## config.mk

```make
export PLATFORM = ihp-sg13g2
export DESIGN_NAME = dds_lut_engine_flat
export DESIGN_NICKNAME = d
export VERILOG_FILES = /design/src/rtl/dds_pkg.sv /design/src/rtl/dds_lut_engine_if.sv /design/src/rtl/dds_delay_line.sv /design/src/rtl/dds_lut_engine.sv /design/src/flat_wrapper.sv
export SDC_FILE = /design/constraint.sdc
export NUM_CORES = 1
export LEC_CHECK = 0
export BUFFER_PORTS_ARGS = -buffer_cell sg13g2_buf_2
export CAP_MARGIN = 0
export CORE_AREA = 24 24 274 277
export DETAILED_ROUTE_END_ITERATION = 8
export DIE_AREA = 0 0 298 301
export GPL_ROUTABILITY_DRIVEN = 0
export GPL_TIMING_DRIVEN = 0
export PLACE_DENSITY = 0.73
export SYNTH_ARGS = -nofsm -noshare
export SYNTH_HDL_FRONTEND = slang
export SYNTH_SLANG_ARGS = --single-unit
```

## constraint.sdc

```tcl
create_clock -name Fg_CLK -period 2.4 [get_ports Fg_CLK]
set_input_delay 0.24 -clock Fg_CLK [delete_from_list [all_inputs] [get_ports Fg_CLK]]
set_output_delay 0.24 -clock Fg_CLK [all_outputs]
set_load 0.02 [all_outputs]
```

## src/rtl/dds_pkg.sv

```systemverilog
// Shared definitions for the multi-channel DDS lookup engine.
// Latency: n/a (types, constants and pure functions only).
// Backpressure: n/a.
//
// Contents: quadrant encoding, channel-index width helper, quarter-wave
// address folding and sign selection.
package dds_pkg;

    // Quadrant is the top two phase bits.
    typedef enum logic [1:0] {
        Q0 = 2'd0,   // 0    .. pi/2   : rising,  positive
        Q1 = 2'd1,   // pi/2 .. pi     : falling, positive
        Q2 = 2'd2,   // pi   .. 3pi/2  : falling, negative
        Q3 = 2'd3    // 3pi/2.. 2pi    : rising,  negative
    } quad_t;

    // Widest ROM address the folding helper handles.
    localparam int MAX_ADDR_W = 32;

    // Channel-index width; a single channel still gets a 1-bit index.
    function automatic int ch_w(input int n);
        return (n > 1) ? $clog2(n) : 1;
    endfunction

    // Odd quadrants walk the quarter table backwards. The table is sampled at
    // half-step offsets, so bitwise inversion is an exact mirror.
    function automatic logic [MAX_ADDR_W-1:0] fold_addr(input logic [MAX_ADDR_W-1:0] idx,
                                                        input logic [1:0]            q);
        return (q == Q1 || q == Q3) ? ~idx : idx;
    endfunction

    // Lower half of the circle carries a negative sample.
    function automatic logic is_neg(input logic [1:0] q);
        return (q == Q2 || q == Q3);
    endfunction

endpackage

```

## src/rtl/dds_lut_engine_if.sv

```systemverilog
// Control, ROM and sample bus of the DDS lookup engine.
// Latency: n/a (wiring only).
// Backpressure: none; samples are strobed by out_valid, and the engine stalls only via en.
//
// slave  : the engine side (consumes control and ROM data, drives addresses and samples)
// master : the surrounding logic (register block, ROM, mixers/DAC formatter)
interface dds_lut_engine_if #(
    parameter int NCH     = 4,
    parameter int PHASE_W = 32,
    parameter int ADDR_W  = 11,
    parameter int AMP_W   = 24,
    parameter int OUT_W   = 32
);
    localparam int CW = dds_pkg::ch_w(NCH);

    logic               en;
    logic               clr;
    logic               ftw_wr;
    logic [CW-1:0]      ftw_ch;
    logic [PHASE_W-1:0] ftw_data;
    logic [ADDR_W-1:0]  rom_addr_a;
    logic [ADDR_W-1:0]  rom_addr_b;
    logic [AMP_W-1:0]   rom_data_a;
    logic [AMP_W-1:0]   rom_data_b;
    logic               out_valid;
    logic [CW-1:0]      out_ch;
    logic [OUT_W-1:0]   sin_out;
    logic [OUT_W-1:0]   cos_out;

    modport master (
        output en, clr, ftw_wr, ftw_ch, ftw_data, rom_data_a, rom_data_b,
        input  rom_addr_a, rom_addr_b, out_valid, out_ch, sin_out, cos_out
    );

    modport slave (
        input  en, clr, ftw_wr, ftw_ch, ftw_data, rom_data_a, rom_data_b,
        output rom_addr_a, rom_addr_b, out_valid, out_ch, sin_out, cos_out
    );

endinterface

```

## src/rtl/dds_delay_line.sv

```systemverilog
// Fixed-depth shift register that carries per-sample side info next to the ROM pipeline.
// Latency: D clocks from d to q.
// Backpressure: none; it shifts every clock so in-flight samples always drain.
//
// Ports: clk, rst_n (async active-low), d [W] in, q [W] out.
module dds_delay_line #(
    parameter int W = 1,
    parameter int D = 1
) (
    input  logic         clk,
    input  logic         rst_n,
    input  logic [W-1:0] d,
    output logic [W-1:0] q
);

    logic [W-1:0] sr [D];

    always_ff @(posedge clk or negedge rst_n) begin
        if (!rst_n) begin
            for (int i = 0; i < D; i++) sr[i] <= '0;
        end else begin
            sr[0] <= d;
            for (int i = 1; i < D; i++) sr[i] <= sr[i-1];
        end
    end

    assign q = sr[D-1];

endmodule

```

## src/rtl/dds_lut_engine.sv

```systemverilog
// Time-multiplexed multi-channel DDS: phase accumulators, quarter-wave fold, sign restore.
// Latency: ROM_LAT+1 clocks from slot to sample; one sample per clock.
// Backpressure: none downstream; en=0 or clr=1 inserts bubbles while in-flight samples drain.
//
// Ports: Fg_CLK, RESETn (async active-low), bus (dds_lut_engine_if.slave):
//   en/clr/ftw_wr/ftw_ch/ftw_data in, rom_addr_a/b out, rom_data_a/b in,
//   out_valid/out_ch/sin_out/cos_out out.
module dds_lut_engine
    import dds_pkg::*;
#(
    parameter int NCH     = 4,
    parameter int PHASE_W = 32,
    parameter int ADDR_W  = 11,
    parameter int AMP_W   = 24,
    parameter int OUT_W   = 32,
    parameter int ROM_LAT = 2
) (
    input  logic             Fg_CLK,
    input  logic             RESETn,
    dds_lut_engine_if.slave  bus
);

    localparam int CW = ch_w(NCH);
    // valid, channel, sine sign, cosine sign
    localparam int SW = 1 + CW + 2;

    logic [PHASE_W-1:0] ftw [NCH];
    logic [PHASE_W-1:0] acc [NCH];
    logic [CW-1:0]      ch_cnt;

    logic               slot;
    logic [PHASE_W-1:0] p_sum;
    logic [1:0]         q_sin;
    logic [1:0]         q_cos;
    logic [ADDR_W-1:0]  idx;

    logic               s0_vld;
    logic [CW-1:0]      s0_ch;
    logic               s0_neg_a;
    logic               s0_neg_b;

    logic [SW-1:0]      dl_q;
    logic               d_vld;
    logic [CW-1:0]      d_ch;
    logic               d_neg_a;
    logic               d_neg_b;

    logic signed [AMP_W:0] mag_a;
    logic signed [AMP_W:0] mag_b;
    logic signed [AMP_W:0] sv_a;
    logic signed [AMP_W:0] sv_b;

    // clr wins over en and suppresses the slot.
    assign slot  = bus.en & ~bus.clr;
    // The freshly accumulated phase is what gets looked up this clock.
    assign p_sum = acc[ch_cnt] + ftw[ch_cnt];
    assign q_sin = p_sum[PHASE_W-1 -: 2];
    assign q_cos = q_sin + 2'd1;
    assign idx   = p_sum[PHASE_W-3 -: ADDR_W];

    // Tuning words and accumulators. A write landing on the channel being
    // slotted takes effect on that channel's next slot, since p_sum reads the
    // old register value.
    always_ff @(posedge Fg_CLK or negedge RESETn) begin
        if (!RESETn) begin
            for (int i = 0; i < NCH; i++) begin
                ftw[i] <= '0;
                acc[i] <= '0;
            end
        end else begin
            for (int i = 0; i < NCH; i++) begin
                // ftw_ch values >= NCH match no entry and are dropped.
                if (bus.ftw_wr && bus.ftw_ch == CW'(i))
                    ftw[i] <= bus.ftw_data;
                if (bus.clr)
                    acc[i] <= '0;
                else if (slot && ch_cnt == CW'(i))
                    acc[i] <= p_sum;
            end
        end
    end

    always_ff @(posedge Fg_CLK or negedge RESETn) begin
        if (!RESETn)
            ch_cnt <= '0;
        else if (bus.clr)
            ch_cnt <= '0;
        else if (slot)
            ch_cnt <= (ch_cnt == CW'(NCH-1)) ? '0 : ch_cnt + 1'b1;
    end

    // Stage 0: registered ROM addresses and the side info that must travel
    // alongside the ROM read.
    always_ff @(posedge Fg_CLK or negedge RESETn) begin
        if (!RESETn) begin
            bus.rom_addr_a <= '0;
            bus.rom_addr_b <= '0;
            s0_vld         <= 1'b0;
            s0_ch          <= '0;
            s0_neg_a       <= 1'b0;
            s0_neg_b       <= 1'b0;
        end else begin
            s0_vld <= slot;
            if (slot) begin
                bus.rom_addr_a <= ADDR_W'(fold_addr(MAX_ADDR_W'(idx), q_sin));
                bus.rom_addr_b <= ADDR_W'(fold_addr(MAX_ADDR_W'(idx), q_cos));
                s0_ch          <= ch_cnt;
                s0_neg_a       <= is_neg(q_sin);
                s0_neg_b       <= is_neg(q_cos);
            end
        end
    end

    dds_delay_line #(
        .W (SW),
        .D (ROM_LAT)
    ) u_align (
        .clk   (Fg_CLK),
        .rst_n (RESETn),
        .d     ({s0_vld, s0_ch, s0_neg_a, s0_neg_b}),
        .q     (dl_q)
    );

    assign {d_vld, d_ch, d_neg_a, d_neg_b} = dl_q;

    // Negate in AMP_W+1 bits so a full-scale magnitude never overflows.
    assign mag_a = {1'b0, bus.rom_data_a};
    assign mag_b = {1'b0, bus.rom_data_b};
    assign sv_a  = d_neg_a ? -mag_a : mag_a;
    assign sv_b  = d_neg_b ? -mag_b : mag_b;

    // Output stage; sample fields hold across bubbles.
    always_ff @(posedge Fg_CLK or negedge RESETn) begin
        if (!RESETn) begin
            bus.out_valid <= 1'b0;
            bus.out_ch    <= '0;
            bus.sin_out   <= '0;
            bus.cos_out   <= '0;
        end else begin
            bus.out_valid <= d_vld;
            if (d_vld) begin
                bus.out_ch  <= d_ch;
                bus.sin_out <= {{(OUT_W-AMP_W){sv_a[AMP_W]}}, sv_a[AMP_W-1:0]};
                bus.cos_out <= {{(OUT_W-AMP_W){sv_b[AMP_W]}}, sv_b[AMP_W-1:0]};
            end
        end
    end

endmodule

```

## src/flat_wrapper.sv

```systemverilog
// flat-port wrapper written by rule: the top's interface ports become plain ports
module dds_lut_engine_flat import dds_pkg::*;
#(
    parameter int NCH     = 4,
    parameter int PHASE_W = 32,
    parameter int ADDR_W  = 11,
    parameter int AMP_W   = 24,
    parameter int OUT_W   = 32,
    parameter int ROM_LAT = 2
)
  (Fg_CLK, RESETn, bus_en, bus_clr, bus_ftw_wr, bus_ftw_ch, bus_ftw_data, bus_rom_data_a, bus_rom_data_b, bus_rom_addr_a, bus_rom_addr_b, bus_out_valid, bus_out_ch, bus_sin_out, bus_cos_out);
  dds_lut_engine_if #(.NCH(NCH), .PHASE_W(PHASE_W), .ADDR_W(ADDR_W), .AMP_W(AMP_W), .OUT_W(OUT_W)) bus_i ();
  input  logic Fg_CLK;
  input  logic RESETn;
  input wire logic [$bits(bus_i.en)-1:0] bus_en;
  input wire logic [$bits(bus_i.clr)-1:0] bus_clr;
  input wire logic [$bits(bus_i.ftw_wr)-1:0] bus_ftw_wr;
  input wire logic [$bits(bus_i.ftw_ch)-1:0] bus_ftw_ch;
  input wire logic [$bits(bus_i.ftw_data)-1:0] bus_ftw_data;
  input wire logic [$bits(bus_i.rom_data_a)-1:0] bus_rom_data_a;
  input wire logic [$bits(bus_i.rom_data_b)-1:0] bus_rom_data_b;
  output wire logic [$bits(bus_i.rom_addr_a)-1:0] bus_rom_addr_a;
  output wire logic [$bits(bus_i.rom_addr_b)-1:0] bus_rom_addr_b;
  output wire logic [$bits(bus_i.out_valid)-1:0] bus_out_valid;
  output wire logic [$bits(bus_i.out_ch)-1:0] bus_out_ch;
  output wire logic [$bits(bus_i.sin_out)-1:0] bus_sin_out;
  output wire logic [$bits(bus_i.cos_out)-1:0] bus_cos_out;
  assign bus_i.en = bus_en;
  assign bus_i.clr = bus_clr;
  assign bus_i.ftw_wr = bus_ftw_wr;
  assign bus_i.ftw_ch = bus_ftw_ch;
  assign bus_i.ftw_data = bus_ftw_data;
  assign bus_i.rom_data_a = bus_rom_data_a;
  assign bus_i.rom_data_b = bus_rom_data_b;
  assign bus_rom_addr_a = bus_i.rom_addr_a;
  assign bus_rom_addr_b = bus_i.rom_addr_b;
  assign bus_out_valid = bus_i.out_valid;
  assign bus_out_ch = bus_i.out_ch;
  assign bus_sin_out = bus_i.sin_out;
  assign bus_cos_out = bus_i.cos_out;
  dds_lut_engine #(.NCH(NCH), .PHASE_W(PHASE_W), .ADDR_W(ADDR_W), .AMP_W(AMP_W), .OUT_W(OUT_W), .ROM_LAT(ROM_LAT)) u_core (.Fg_CLK(Fg_CLK), .RESETn(RESETn), .bus(bus_i));
endmodule
```

==> results.md, run 1 <==
* Power Density at 584 nW/um^2
* Status: finished, violations left
* Fin. max-slew vios at 0
* Critical path's slowest cell: mux4_1
* P&R area growth vs syn at 19.9%
* Int Pwr at 16.7 mW
* CTS root buf: buf_8
* CP Class: register to register
* CTS tree: done
* Syn Std Cell Area at 32100 um^2
* Setup Skew at 0.0197 ns
* Area leader, netlist: dfrbpq_1
* DP Worst Slack at -2.62 ns
* Avg Cell Area, Syn at 21.6 um^2
* Routed Metal4 length at approximately 2800 um
* Max-fanout violation count at 0
* CTS sink cnt at between 300 and 400
* Reg2Reg Setup Slack at -0.50 ns
* RR Startpoint: u_core.ch_cnt[1]
* Net Switching at approximately 5.8 mW
* Critical path's top delay family: buffers and inverters
* Max Cap Violations at 0
* # port buffers at ~170
* Top-count cell post-synth: dfrbpq_1
* Fraction of layout cells with a size suffix above 1 at about a fifth
* Later-pin clock latency in the skew report at 0.34 ns
* Fmax at 345 MHz
* Die Wd at between 200 and 300 um
* HPWL after DPL at 48900 um
* RR Endpoint: u_core.acc[0]
* Slew @ Worst Pin at between 0.3 and 0.4 ns
* Synth top cells by count: 348 x dfrbpq_1, 256 x mux2_1, 118 x buf_1, 116 x nor2_1, 85 x nand2_1
* N_diodes at 0
* Switch share at around 26%
* Setup crit end kind: register
* Ports at 176
* Leakage at around 1800 nW
* Drt drc at 0
* CP max FO at 8
* Cells after Synth at approximately 1.5k
* Worst reg2reg path depth at 31
* Worst Path Required at between 2 and 3 ns
* Part of the power in registers at around 48%
* Maximum VDD drop at around 11000 uV
* DIE HEIGHT at around 300 um
* Routed Wire Length at between 60000 and 70000 um
* Hold Path Sink: u_core.ftw[21]
* GRT overflow at 0
* Hold Path Class: primary input to register
* Logic pwr share at about 30%
* Die Footprint at 89700 um^2
* Power Total at roughly 22 mW
* Setup violators final at between 90 and 100
* Final nets at slightly above 2k
* Initial DRC Count at between 600 and 700
* Final hold slack at approximately 0.12 ns
* Initial antenna violation count at 0
* TritonCTS Buffers at 53
* Final period util at 121%
* Hold Crit Depth at 2
* Post-synth top area share at between 50% and 60%
* WL/cell at 34.4 um
* Row cnt at 66
* Hold path startpoint: bus_ftw_data[21]
* Largest net degree at the start of global routing at 9
* Final WS setup at -0.499 ns
* Max incr delay on CP at around 0.26 ns
* Top Metal Used: Metal5
* Routed Antenna Nets at 0
* Clock H-tree levels at 3
* Initial cell density of the core at about half
* Count of cell types in the netlist at 33
* Clk pin slew, worst setup/hold paths at approximately 0.03 ns
* Yosys warnings at 1
* Clock buffer depth at 3
* GRT Total Usage at around a tenth
* RSZ-0062 raised after global routing: true
* Syn nets at 1576
* Data arrival, critical path at between 3 and 4 ns
* Clock group share of total power at a little over a fifth
* Well Taps at 0
* Part of the Yosys area used for sequential elements at 53.1%
* Metal3 wire length at slightly above 30000 um
* CP Launch Type: register
* Global-route wire length before repair at 99000 um
* Synth area leaders: dfrbpq_1 53%, mux2_1 14%, mux4_1 7.6%, xnor2_1 2.9%, buf_1 2.7%
* Core Region at 62300 um^2
* Vias per cell at 6.61
* Crit-path most repeated cell: buf_1
* Post-route cell area at just under 40000 um^2
* Failing checks: setup timing
* Min Tclk post-route at between 2 and 3 ns
* Via count at approximately 13k
* Synth Flop Type: dfrbpq_1
* DRT Pass-1 Iters at 4
* Count of final hold-check violations at 0
* Slew HR at 87.8%
* WL Metal2 at 32700 um
* Vias in the first global route at around 13k
* #FFs+latches synth at about 350
* Placement Cell Area at 34500 um^2
* Critical path buffer and inverter count at 27
## worst max-delay path by stage
stage	startpoint	endpoint	slack, ns	cells past startpoint
finish	u_core.ch_cnt[1]	u_core.acc[0]	-0.50	31
global route	u_core.ch_cnt[1]	u_core.bus.rom_addr_a[1]	-0.65	19
CTS	u_core.ch_cnt[1]	u_core.bus.rom_addr_a[1]	-0.47	20
detailed placement	u_core.ch_cnt[1]	u_core.bus.rom_addr_a[1]	-2.62	19
global placement	RESETn	u_core.ftw[97]	-2.36	1
floorplan	u_core.ch_cnt[1]	u_core.bus.rom_addr_a[2]	0.004	17
## placed cells by master (no fill, tap or decap), types with 2 or more instances in the layout
cell      count
nor2_2       31
buf_16       59
nor2_1       85
nor2b_2       2
nand3_1      15
nor4_2        8
buf_1       287
buf_8        31
nor2b_1      15
nor3_2        4
a22oi_1       5
mux2_1      256
nand2b_1     11
mux4_1       64
nor3_1       11
a21oi_1      73
nand2_2       4
nand2_1      82
or3_1         3
or2_1        20
xnor2_1      65
and2_1       17
xor2_1       58
and3_1        4
inv_1        34
or4_1         5
dfrbpq_1    347
a221oi_1     10
nand4_1       9
o21ai_1      63
buf_2       209
a21oi_2      10
buf_4        15
or2_2         2
a21o_1       12
nor4_1        5
## layout make-up
type | instances | area (um^2)
fill | 2876 | 23800
sequential | 348 | 17000
multi-input combinational | 952 | 13600
buffer | 142 | 1440
clock inverter | 1 | 10.9
inverter | 34 | 185
clock buffer | 57 | 2390
timing repair buffer | 402 | 3780
## metal layers
metal   vias up  global-route usage [%]
Metal5        -                       0
Metal3      360                    15.7
Metal4        8                   0.467
Metal1     6401                       -
Metal2     6037                    22.4
## sequential cells by signal, summed over array words and instances, names as in the netlist
register and count:
u_core.acc 128, u_core.ftw 128, u_core.bus.cos_out 25, u_core.bus.sin_out 25
u_core.bus.rom_addr_a 11, u_core.bus.rom_addr_b 11, u_core.u_align.q 5, u_core.u_align.sr 5
u_core.bus.out_ch 2, u_core.ch_cnt 2, u_core.s0_ch 2, u_core.bus.out_valid 1
u_core.s0_neg_a 1, u_core.s0_neg_b 1, u_core.s0_vld 1
## metrics by stage
step,utilization [%],instances,setup TNS [ns]
floorplan,-,1489,0
global placement,54.0,1658,-762.51
detailed placement,55.5,1783,-267.19
CTS,61.2,1907,-26.21
global route,61.8,1936,-41.49
finish,61.8,1936,-25.16
## cell families (layout without fill, tap and decap cells)
group,Yosys count,after routing,share of synthesized area [%]
xor gates and xnor gates,123,123,5.56
buffers and inverters,189,636,5.26
muxes,320,320,22.1
DFF,348,348,53.1
and+or+nand+nor,336,336,8.75
AOI/OAI and AO/OA,173,173,5.22
## what timing repair did
item / CTS / global route
setup buffers: 89 / 46
setup endpoints to repair: 155 / 142
hold buffers: 0 / 0
pin swaps: 50 / 33
gates resized for setup: 121 / 34
## worst reg2reg max path, delay by kind of cell, from the launching register on
kind | cells | stage delay [ns]
muxes | 2 | 0.38
DFF | 1 | 0.19
buffers and inverters | 27 | 2.01
xor gates and xnor gates | 1 | 0.09
and+or+nand+nor | 1 | 0.10
## power by group through the flow
| stage | sequential, mW | combinational (mW) | clock [mW] |
|---|---|---|---|
| floorplan | 10.9 | 4.03 | 0 |
| global placement | 10.8 | 5.69 | 0 |
| detailed placement | 10.8 | 5.93 | 0 |
| CTS | 10.7 | 6.57 | 4.90 |
| global route | 10.8 | 7.45 | 5.11 |
| finish | 10.7 | 6.89 | 4.88 |
Power figures use the tool's default switching activity.
==> run 2: changes to the inputs <==
- ABC_AREA: default -> 1
- CORE_AREA: 24 24 274 277 -> 24 24 268 271
- DIE_AREA: 0 0 298 301 -> 0 0 292 295
==> results.md, run 2 <==
* Cells after Synth at 1939 (was 1489)
* CTS Hold Buffers Added at 0 (unchanged)
* CTS root buf: buf_8 (unchanged)
* Core Region at 59000 um^2 (was 62300 um^2)
* Final WS setup at -1.04 ns (was -0.499 ns)
* Initial antenna violation count at 0 (unchanged)
* Critical path buffer and inverter count at 9 (was 27)
* Count of final hold-check violations at 0 (unchanged)
* GRT Total Usage at 11.6% (was 9.46%)
* Initial DRC Count at 1146 (was 681)
* Final nets at 2571 (was 2020)
* CP max FO at 8 (unchanged)
* HPWL after DPL at 55500 um (was 48900 um)
* Fin. max-slew vios at 0 (unchanged)
* Most frequent cells in the layout: 346 x dfrbpq_1, 319 x buf_1, 305 x nand2_1 (was 347 x dfrbpq_1, 287 x buf_1, 256 x mux2_1)
* Routed Wire Length at 76400 um (was 66700 um)
* Largest regs: u_core.acc (128), u_core.ftw (128) (unchanged)
* Placement Cell Area at 33600 um^2 (was 34500 um^2)
* Max-fanout violation count at 0 (unchanged)
* Hold Path Class: primary input to register (unchanged)
* Post-synth top area share at 55.6% (was 53.1%)
* Later-pin clock latency in the skew report at 0.33 ns (was 0.34 ns)
* P&R area growth vs syn at 26.6% (was 19.9%)
* Clock H-tree levels at 3 (unchanged)
* Status: finished, violations left (unchanged)
* Area leader, netlist: dfrbpq_1 (unchanged)
* Syn nets at 2026 (was 1576)
* Final Non-Filler Cells at 2487 (was 1936)
* Count of cell types in the netlist at 31 (was 33)
* Vias in the first global route at 16.3k (was 13.3k)
* Part of the Yosys area used for sequential elements at 55.6% (was 53.1%)
* CTS tree: done (unchanged)
* GRT overflow at 0 (unchanged)
* # port buffers at 175 (was 169)
* CP Class: register to register (unchanged)
* Power Total at 20.7 mW (was 22.5 mW)
* Yosys warnings at 1 (unchanged)
* Clk pin slew, worst setup/hold paths at 0.03 ns (about the same)
* Post-route cell area at 38800 um^2 (was 38500 um^2)
* Metal3 wire length at 33800 um (was 31100 um)
* Ports at 176 (unchanged)
* DRT Pass-1 Iters at 5 (was 4)
* Initial cell density of the core at 52.0% (was 51.5%)
* Global-route wire length before repair at 117000 um (was 99000 um)
* Largest net degree at the start of global routing at 9 (unchanged)
* Data arrival, critical path at 3.63 ns (was 3.11 ns)
* Synth top cells by count: 378 x nand2_1, 348 x dfrbpq_1, 228 x nor2_1, 197 x o21ai_1, 180 x a21oi_1 (was 348 x dfrbpq_1, 256 x mux2_1, 118 x buf_1, 116 x nor2_1, 85 x nand2_1)
* Routed Antenna Nets at 0 (unchanged)
* #FFs+latches synth at 348 (unchanged)
* Well Taps at 0 (unchanged)
* WL/cell at 30.7 um (was 34.4 um)
* DP Worst Slack at -2.43 ns (was -2.62 ns)
* Max Cap Violations at 0 (unchanged)
* WL Metal2 at 37600 um (was 32700 um)
* Slew @ Worst Pin at 0.337 ns (was 0.305 ns)
* CTS sink cnt at 348 (unchanged)
* Most common cell after layout, fill and taps aside: dfrbpq_1 (unchanged)
* Critical Path Source: u_core.ch_cnt[1] (unchanged)
* Clock buffer depth at 3 (unchanged)
* Slew HR at 86.6% (was 87.8%)
* Routed Metal4 length at 4980 um (was 2760 um)
* Syn Std Cell Area at 30700 um^2 (was 32100 um^2)
* Worst reg2reg path depth at 44 (was 31)
* RR Startpoint: u_core.ch_cnt[1] (unchanged)
* Critical path's top delay family: simple AND/OR/NAND/NOR gates (was buffers and inverters)
* Avg Cell Area, Syn at 15.8 um^2 (was 21.6 um^2)
* Setup Skew at 0.0128 ns (was 0.0197 ns)
* Failing checks: setup timing (unchanged)
* Synth area leaders: dfrbpq_1 56%, nand2_1 9.0%, o21ai_1 5.8%, nor2_1 5.4%, a21oi_1 5.3% (was dfrbpq_1 53%, mux2_1 14%, mux4_1 7.6%, xnor2_1 2.9%, buf_1 2.7%)
* Die Footprint at 86100 um^2 (was 89700 um^2)
* Cells after DPL at 2288 (was 1783)
* Power Density at 532 nW/um^2 (was 584 nW/um^2)
* Maximum VDD drop at 39100 uV (was 10700 uV)
* Fraction of layout cells with a size suffix above 1 at 22.6% (was 19.5%)
* Worst Path Required at 2.58 ns (was 2.61 ns)
* Row cnt at 64 (was 66)
* Top-count cell post-synth: nand2_1 (was dfrbpq_1)
* Max incr delay on CP at 0.20 ns (was 0.26 ns)
* Crit path depth at 44 (was 31)
* DIE HEIGHT at 295 um (was 301 um)
* N_diodes at 0 (unchanged)
* Drt drc at 0 (unchanged)
* Fmax at 290 MHz (was 345 MHz)
* TritonCTS Buffers at 53 (unchanged)
* Vias per cell at 6.44 (was 6.61)
* Critical path's slowest cell: dfrbpq_2 (was mux4_1)
* Leakage at 1570 nW (was 1810 nW)
* Via count at 16.0k (was 12.8k)
* Final hold slack at 0.114 ns (was 0.121 ns)
* Synth Flop Type: dfrbpq_1 (unchanged)
* Setup crit end kind: register (unchanged)
* CP Launch Type: register (unchanged)
* RSZ-0062 raised after global routing: true (unchanged)
* Hold Crit Depth at 3 (was 2)
* Die Wd at 292 um (was 298 um)
* Setup violators final at 94 (was 96)
* Crit-path most repeated cell: nand2_2 (was buf_1)
* Final period util at 143% (was 121%)
* Hold path startpoint: bus_rom_data_b[0] (was bus_ftw_data[21])
* Min Tclk post-route at 3.44 ns (was 2.90 ns)
run 2: report_power, final:
part / internal, mW / total, mW / switching, mW
logic: 2.30 / 5.44 / 3.14
registers: 9.82 / 10.3 / 0.505
clock network: 3.17 / 4.89 / 1.72
total: 15.3 / 20.7 / 5.37
run 2: cell families after synthesis:
logic type      share of synthesized area [%]
flops                                    55.6
xor+xnor                                 2.75
simple gates                             20.7
mux                                     0.118
buf+inv                                  5.58
compound gates                           15.2
run 2: through the flow:
stage / TNS [ns] / util [%]
global route: -86.69 / 65.8
global placement: -819.40 / 54.8
detailed placement: -216.25 / 56.9
finish: -67.76 / 65.8
floorplan: -11.38 / -
CTS: -72.06 / 65.5
run 2: final cells by class:
| class | count | area [um^2] |
|---|---|---|
| buffer | 124 | 1330 |
| clock buffer | 57 | 2390 |
| clock inverter | 1 | 10.9 |
| fill | 2788 | 20200 |
| inverter | 117 | 655 |
| multi-input combinational | 1350 | 12600 |
| sequential | 348 | 17100 |
| timing repair buffer | 490 | 4810 |
run 2: worst reg2reg max path, delay by kind of cell (launching register included):
kind,cells,stage delay [ns]
compound gates,3,0.28
simple gates,30,1.83
flops,1,0.20
xor+xnor,2,0.22
buf+inv,9,0.76
run 2: routing by layer:
| metal | share of wire, % | GRT usage (%) | vias to the layer above |
|---|---|---|---|
| Metal5 | 0.13 | 0 | - |
| Metal4 | 6.5 | 1.35 | 11 |
| Metal3 | 44 | 17.9 | 657 |
| Metal2 | 49 | 28.2 | 7557 |
| Metal1 | - | - | 7782 |
run 2: path summary, 6_finish.rpt:
kind	slack [ns]	end
worst min register to register	0.19	u_core.u_align.sr[9]
worst max register to register	-1.04	u_core.acc[29]
worst max-delay path	-1.04	u_core.acc[29]
min in group asynchronous	0.49	u_core.acc[79]
worst min-delay path	0.11	u_core.bus.cos_out[0]
max in group asynchronous	1.08	u_core.bus.out_valid
run 2: repair_timing:
action | 4_1_cts | 5_1_grt
pin swaps | 35 | 67
gates cloned | 0 | 0
gates resized for setup | 216 | 131
setup buffers | 235 | 75
setup endpoints to repair | 136 | 142
endpoints found under the hold margin | 0 | 0
==> run 3: changes to the inputs <==
- CELL_PAD_IN_SITES_DETAIL_PLACEMENT: default -> 1
- CELL_PAD_IN_SITES_GLOBAL_PLACEMENT: default -> 1
- CORE_AREA: 24 24 268 271 -> 24 24 296 299
- DIE_AREA: 0 0 292 295 -> 0 0 320 323
- PLACE_DENSITY: 0.73 -> 0.74
==> results.md, run 3 (synthesis results as in run 2) <==
* Status: finished, violations left (unchanged)
* Failing checks: setup timing (unchanged)
* RR Endpoint: u_core.acc[31] (was u_core.acc[29])
* Fraction of layout cells with a size suffix above 1 at 22.0% (was 22.6%)
* Max Cap Violations at 0 (unchanged)
* Fin. max-slew vios at 0 (unchanged)
* Setup Skew at 0.0115 ns (was 0.0128 ns)
* Well Taps at 0 (unchanged)
* GRT overflow at 0 (unchanged)
* Worst Path Required at 2.59 ns (was 2.58 ns)
* Hold Path Class: primary input to register (unchanged)
* Most common cell after layout, fill and taps aside: dfrbpq_1 (unchanged)
* Largest regs: u_core.acc (128), u_core.ftw (128) (unchanged)
* CP Class: register to register (unchanged)
* Fill cells at 4945 (was 2788)
* RR Startpoint: u_core.ch_cnt[1] (unchanged)
* Drt drc at 0 (unchanged)
* Reg2Reg Setup Slack at -1.12 ns (was -1.04 ns)
* Max incr delay on CP at 0.20 ns (about the same)
* Ports at 176 (unchanged)
* N_diodes at 0 (unchanged)
* Die Footprint at 103000 um^2 (was 86100 um^2)
* Slew @ Worst Pin at 0.355 ns (was 0.337 ns)
* Most frequent cells in the layout: 346 x dfrbpq_1, 327 x nand2_1, 325 x buf_1 (was 346 x dfrbpq_1, 319 x buf_1, 305 x nand2_1)
* DRT Pass-1 Iters at 4 (was 5)
* Final period util at 147% (was 143%)
* Row cnt at 72 (was 64)
* Routed Wire Length at 87100 um (was 76400 um)
* Setup crit end kind: register (unchanged)
* CTS sink cnt at 348 (unchanged)
* Die Wd at 320 um (was 292 um)
* Slew HR at 85.9% (was 86.6%)
* CTS Hold Buffers Added at 0 (unchanged)
* Critical path's slowest cell: dfrbpq_2 (unchanged)
* GRT Total Usage at 10.9% (was 11.6%)
* Critical path's top delay family: simple AND/OR/NAND/NOR gates (unchanged)
* Core Region at 73900 um^2 (was 59000 um^2)
* # port buffers at 175 (unchanged)
* Leakage at 2220 nW (was 1570 nW)
* Count of final hold-check violations at 0 (unchanged)
* CTS root buf: buf_8 (unchanged)
* Final hold slack at 0.109 ns (was 0.114 ns)
* Power Density at 536 nW/um^2 (was 532 nW/um^2)
* Clock buffer depth at 3 (unchanged)
* Clk pin slew, worst setup/hold paths at 0.03 ns (about the same)
* Largest net degree at the start of global routing at 9 (unchanged)
* Critical Path Source: u_core.ch_cnt[1] (unchanged)
* HPWL after DPL at 62900 um (was 55500 um)
* Min Tclk post-route at 3.52 ns (was 3.44 ns)
* Maximum VDD drop at 9520 uV (was 39100 uV)
* Critical path buffer and inverter count at 6 (was 9)
* Worst reg2reg path depth at 45 (was 44)
* P&R area growth vs syn at 26.8% (was 26.6%)
* Crit path depth at 45 (was 44)
* Placement Cell Area at 33600 um^2 (about the same)
* CTS tree: done (unchanged)
* Initial cell density of the core at 41.5% (was 52.0%)
* Initial antenna violation count at 0 (unchanged)
* Max-fanout violation count at 0 (unchanged)
* TritonCTS Buffers at 53 (unchanged)
* CP Launch Type: register (unchanged)
* Clock H-tree levels at 3 (unchanged)
* RSZ-0062 raised after global routing: true (unchanged)
* Final WS setup at -1.12 ns (was -1.04 ns)
* Global-route wire length before repair at 130000 um (was 117000 um)
* Crit-path most repeated cell: nand2_2 (unchanged)
* Data arrival, critical path at 3.71 ns (was 3.63 ns)
* CP max FO at 8 (unchanged)
* Vias in the first global route at 17.0k (was 16.3k)
* Via count at 16.0k (about the same)
* Post-route cell area at 38900 um^2 (was 38800 um^2)
* Vias per cell at 6.41 (was 6.44)
* Setup crit end: u_core.acc[31] (was u_core.acc[29])
* Final nets at 2584 (was 2571)
* Routed Antenna Nets at 0 (unchanged)
* WL/cell at 34.8 um (was 30.7 um)
* Fmax at 284 MHz (was 290 MHz)
* Setup violators final at 115 (was 94)
* Later-pin clock latency in the skew report at 0.34 ns (was 0.33 ns)
* DIE HEIGHT at 323 um (was 295 um)
* Initial DRC Count at 828 (was 1146)
-- run 3: cell types whose count changed in the layout (fill, tap and decap cells not counted), sizes merged --
cell	previous run	this run
buf	671	684
-- run 3: worst min-delay path by stage --
stage	from	cells past startpoint	slack, ns	end
floorplan	u_core.u_align.sr[5]	0	0.18	u_core.u_align.q[0]
CTS	bus_rom_data_b[0]	3	0.07	u_core.bus.cos_out[0]
global placement	u_core.s0_vld	0	0.18	u_core.u_align.sr[9]
detailed placement	u_core.u_align.sr[6]	0	0.18	u_core.u_align.q[1]
global route	bus_rom_data_b[0]	3	0.07	u_core.bus.cos_out[0]
finish	bus_rom_data_b[0]	3	0.11	u_core.bus.cos_out[0]
-- run 3: area by class of cell --
cell class,count,area [um^2],area share (%)
Multi-Input combinational cell,1350,12500,32.1
Inverter,117,655,1.68
Timing Repair Buffer,504,4940,12.7
Sequential cell,348,17100,43.9
Buffer,123,1340,3.44
Clock buffer,57,2390,6.15
Clock inverter,1,10.9,0.0280
-- run 3: metal layers --
layer / GRT usage, % / wire, um / part of all wire (%)
Metal2: 26.6 / 44500 / 51
Metal3: 17.3 / 39000 / 45
Metal4: 0.853 / 3640 / 4.2
Metal5: 0 / 9 / 0.010
-- run 3: report_power, final --
part	total (mW)	internal, mW	switching (mW)
clock network	4.95	3.17	1.78
logic	5.54	2.29	3.24
registers	10.3	9.82	0.528
total	20.8	15.3	5.55
-- run 3: what timing repair did --
action                     in CTS  in global routing
pin swaps                      31                 44
setup buffers                 199                 84
setup endpoints to repair     138                142
gates resized for setup       208                129
-- run 3: worst reg2reg max path: cells and delay by family, from the launching register on --
family / cells / stage delay (ns)
AOI/OAI and AO/OA: 3 / 0.39
and+or+nand+nor: 36 / 2.27
buffers and inverters: 6 / 0.49
DFF: 1 / 0.20
-- run 3: through the flow --
stage | TNS, ns | cells | util [%] | total power [mW] | worst slack, ns
after global placement | -869.71 | 2114 | 43.7 | 14.6 | -2.38
after detailed placement | -246.17 | 2286 | 45.4 | 14.8 | -2.75
after CTS | -70.31 | 2543 | 52.1 | 20.4 | -1.01
after floorplan | -11.38 | 1939 | - | 13.1 | -0.367
final | -75.49 | 2500 | 52.6 | 20.8 | -1.12
after global routing | -102.14 | 2500 | 52.6 | 21.7 | -1.35
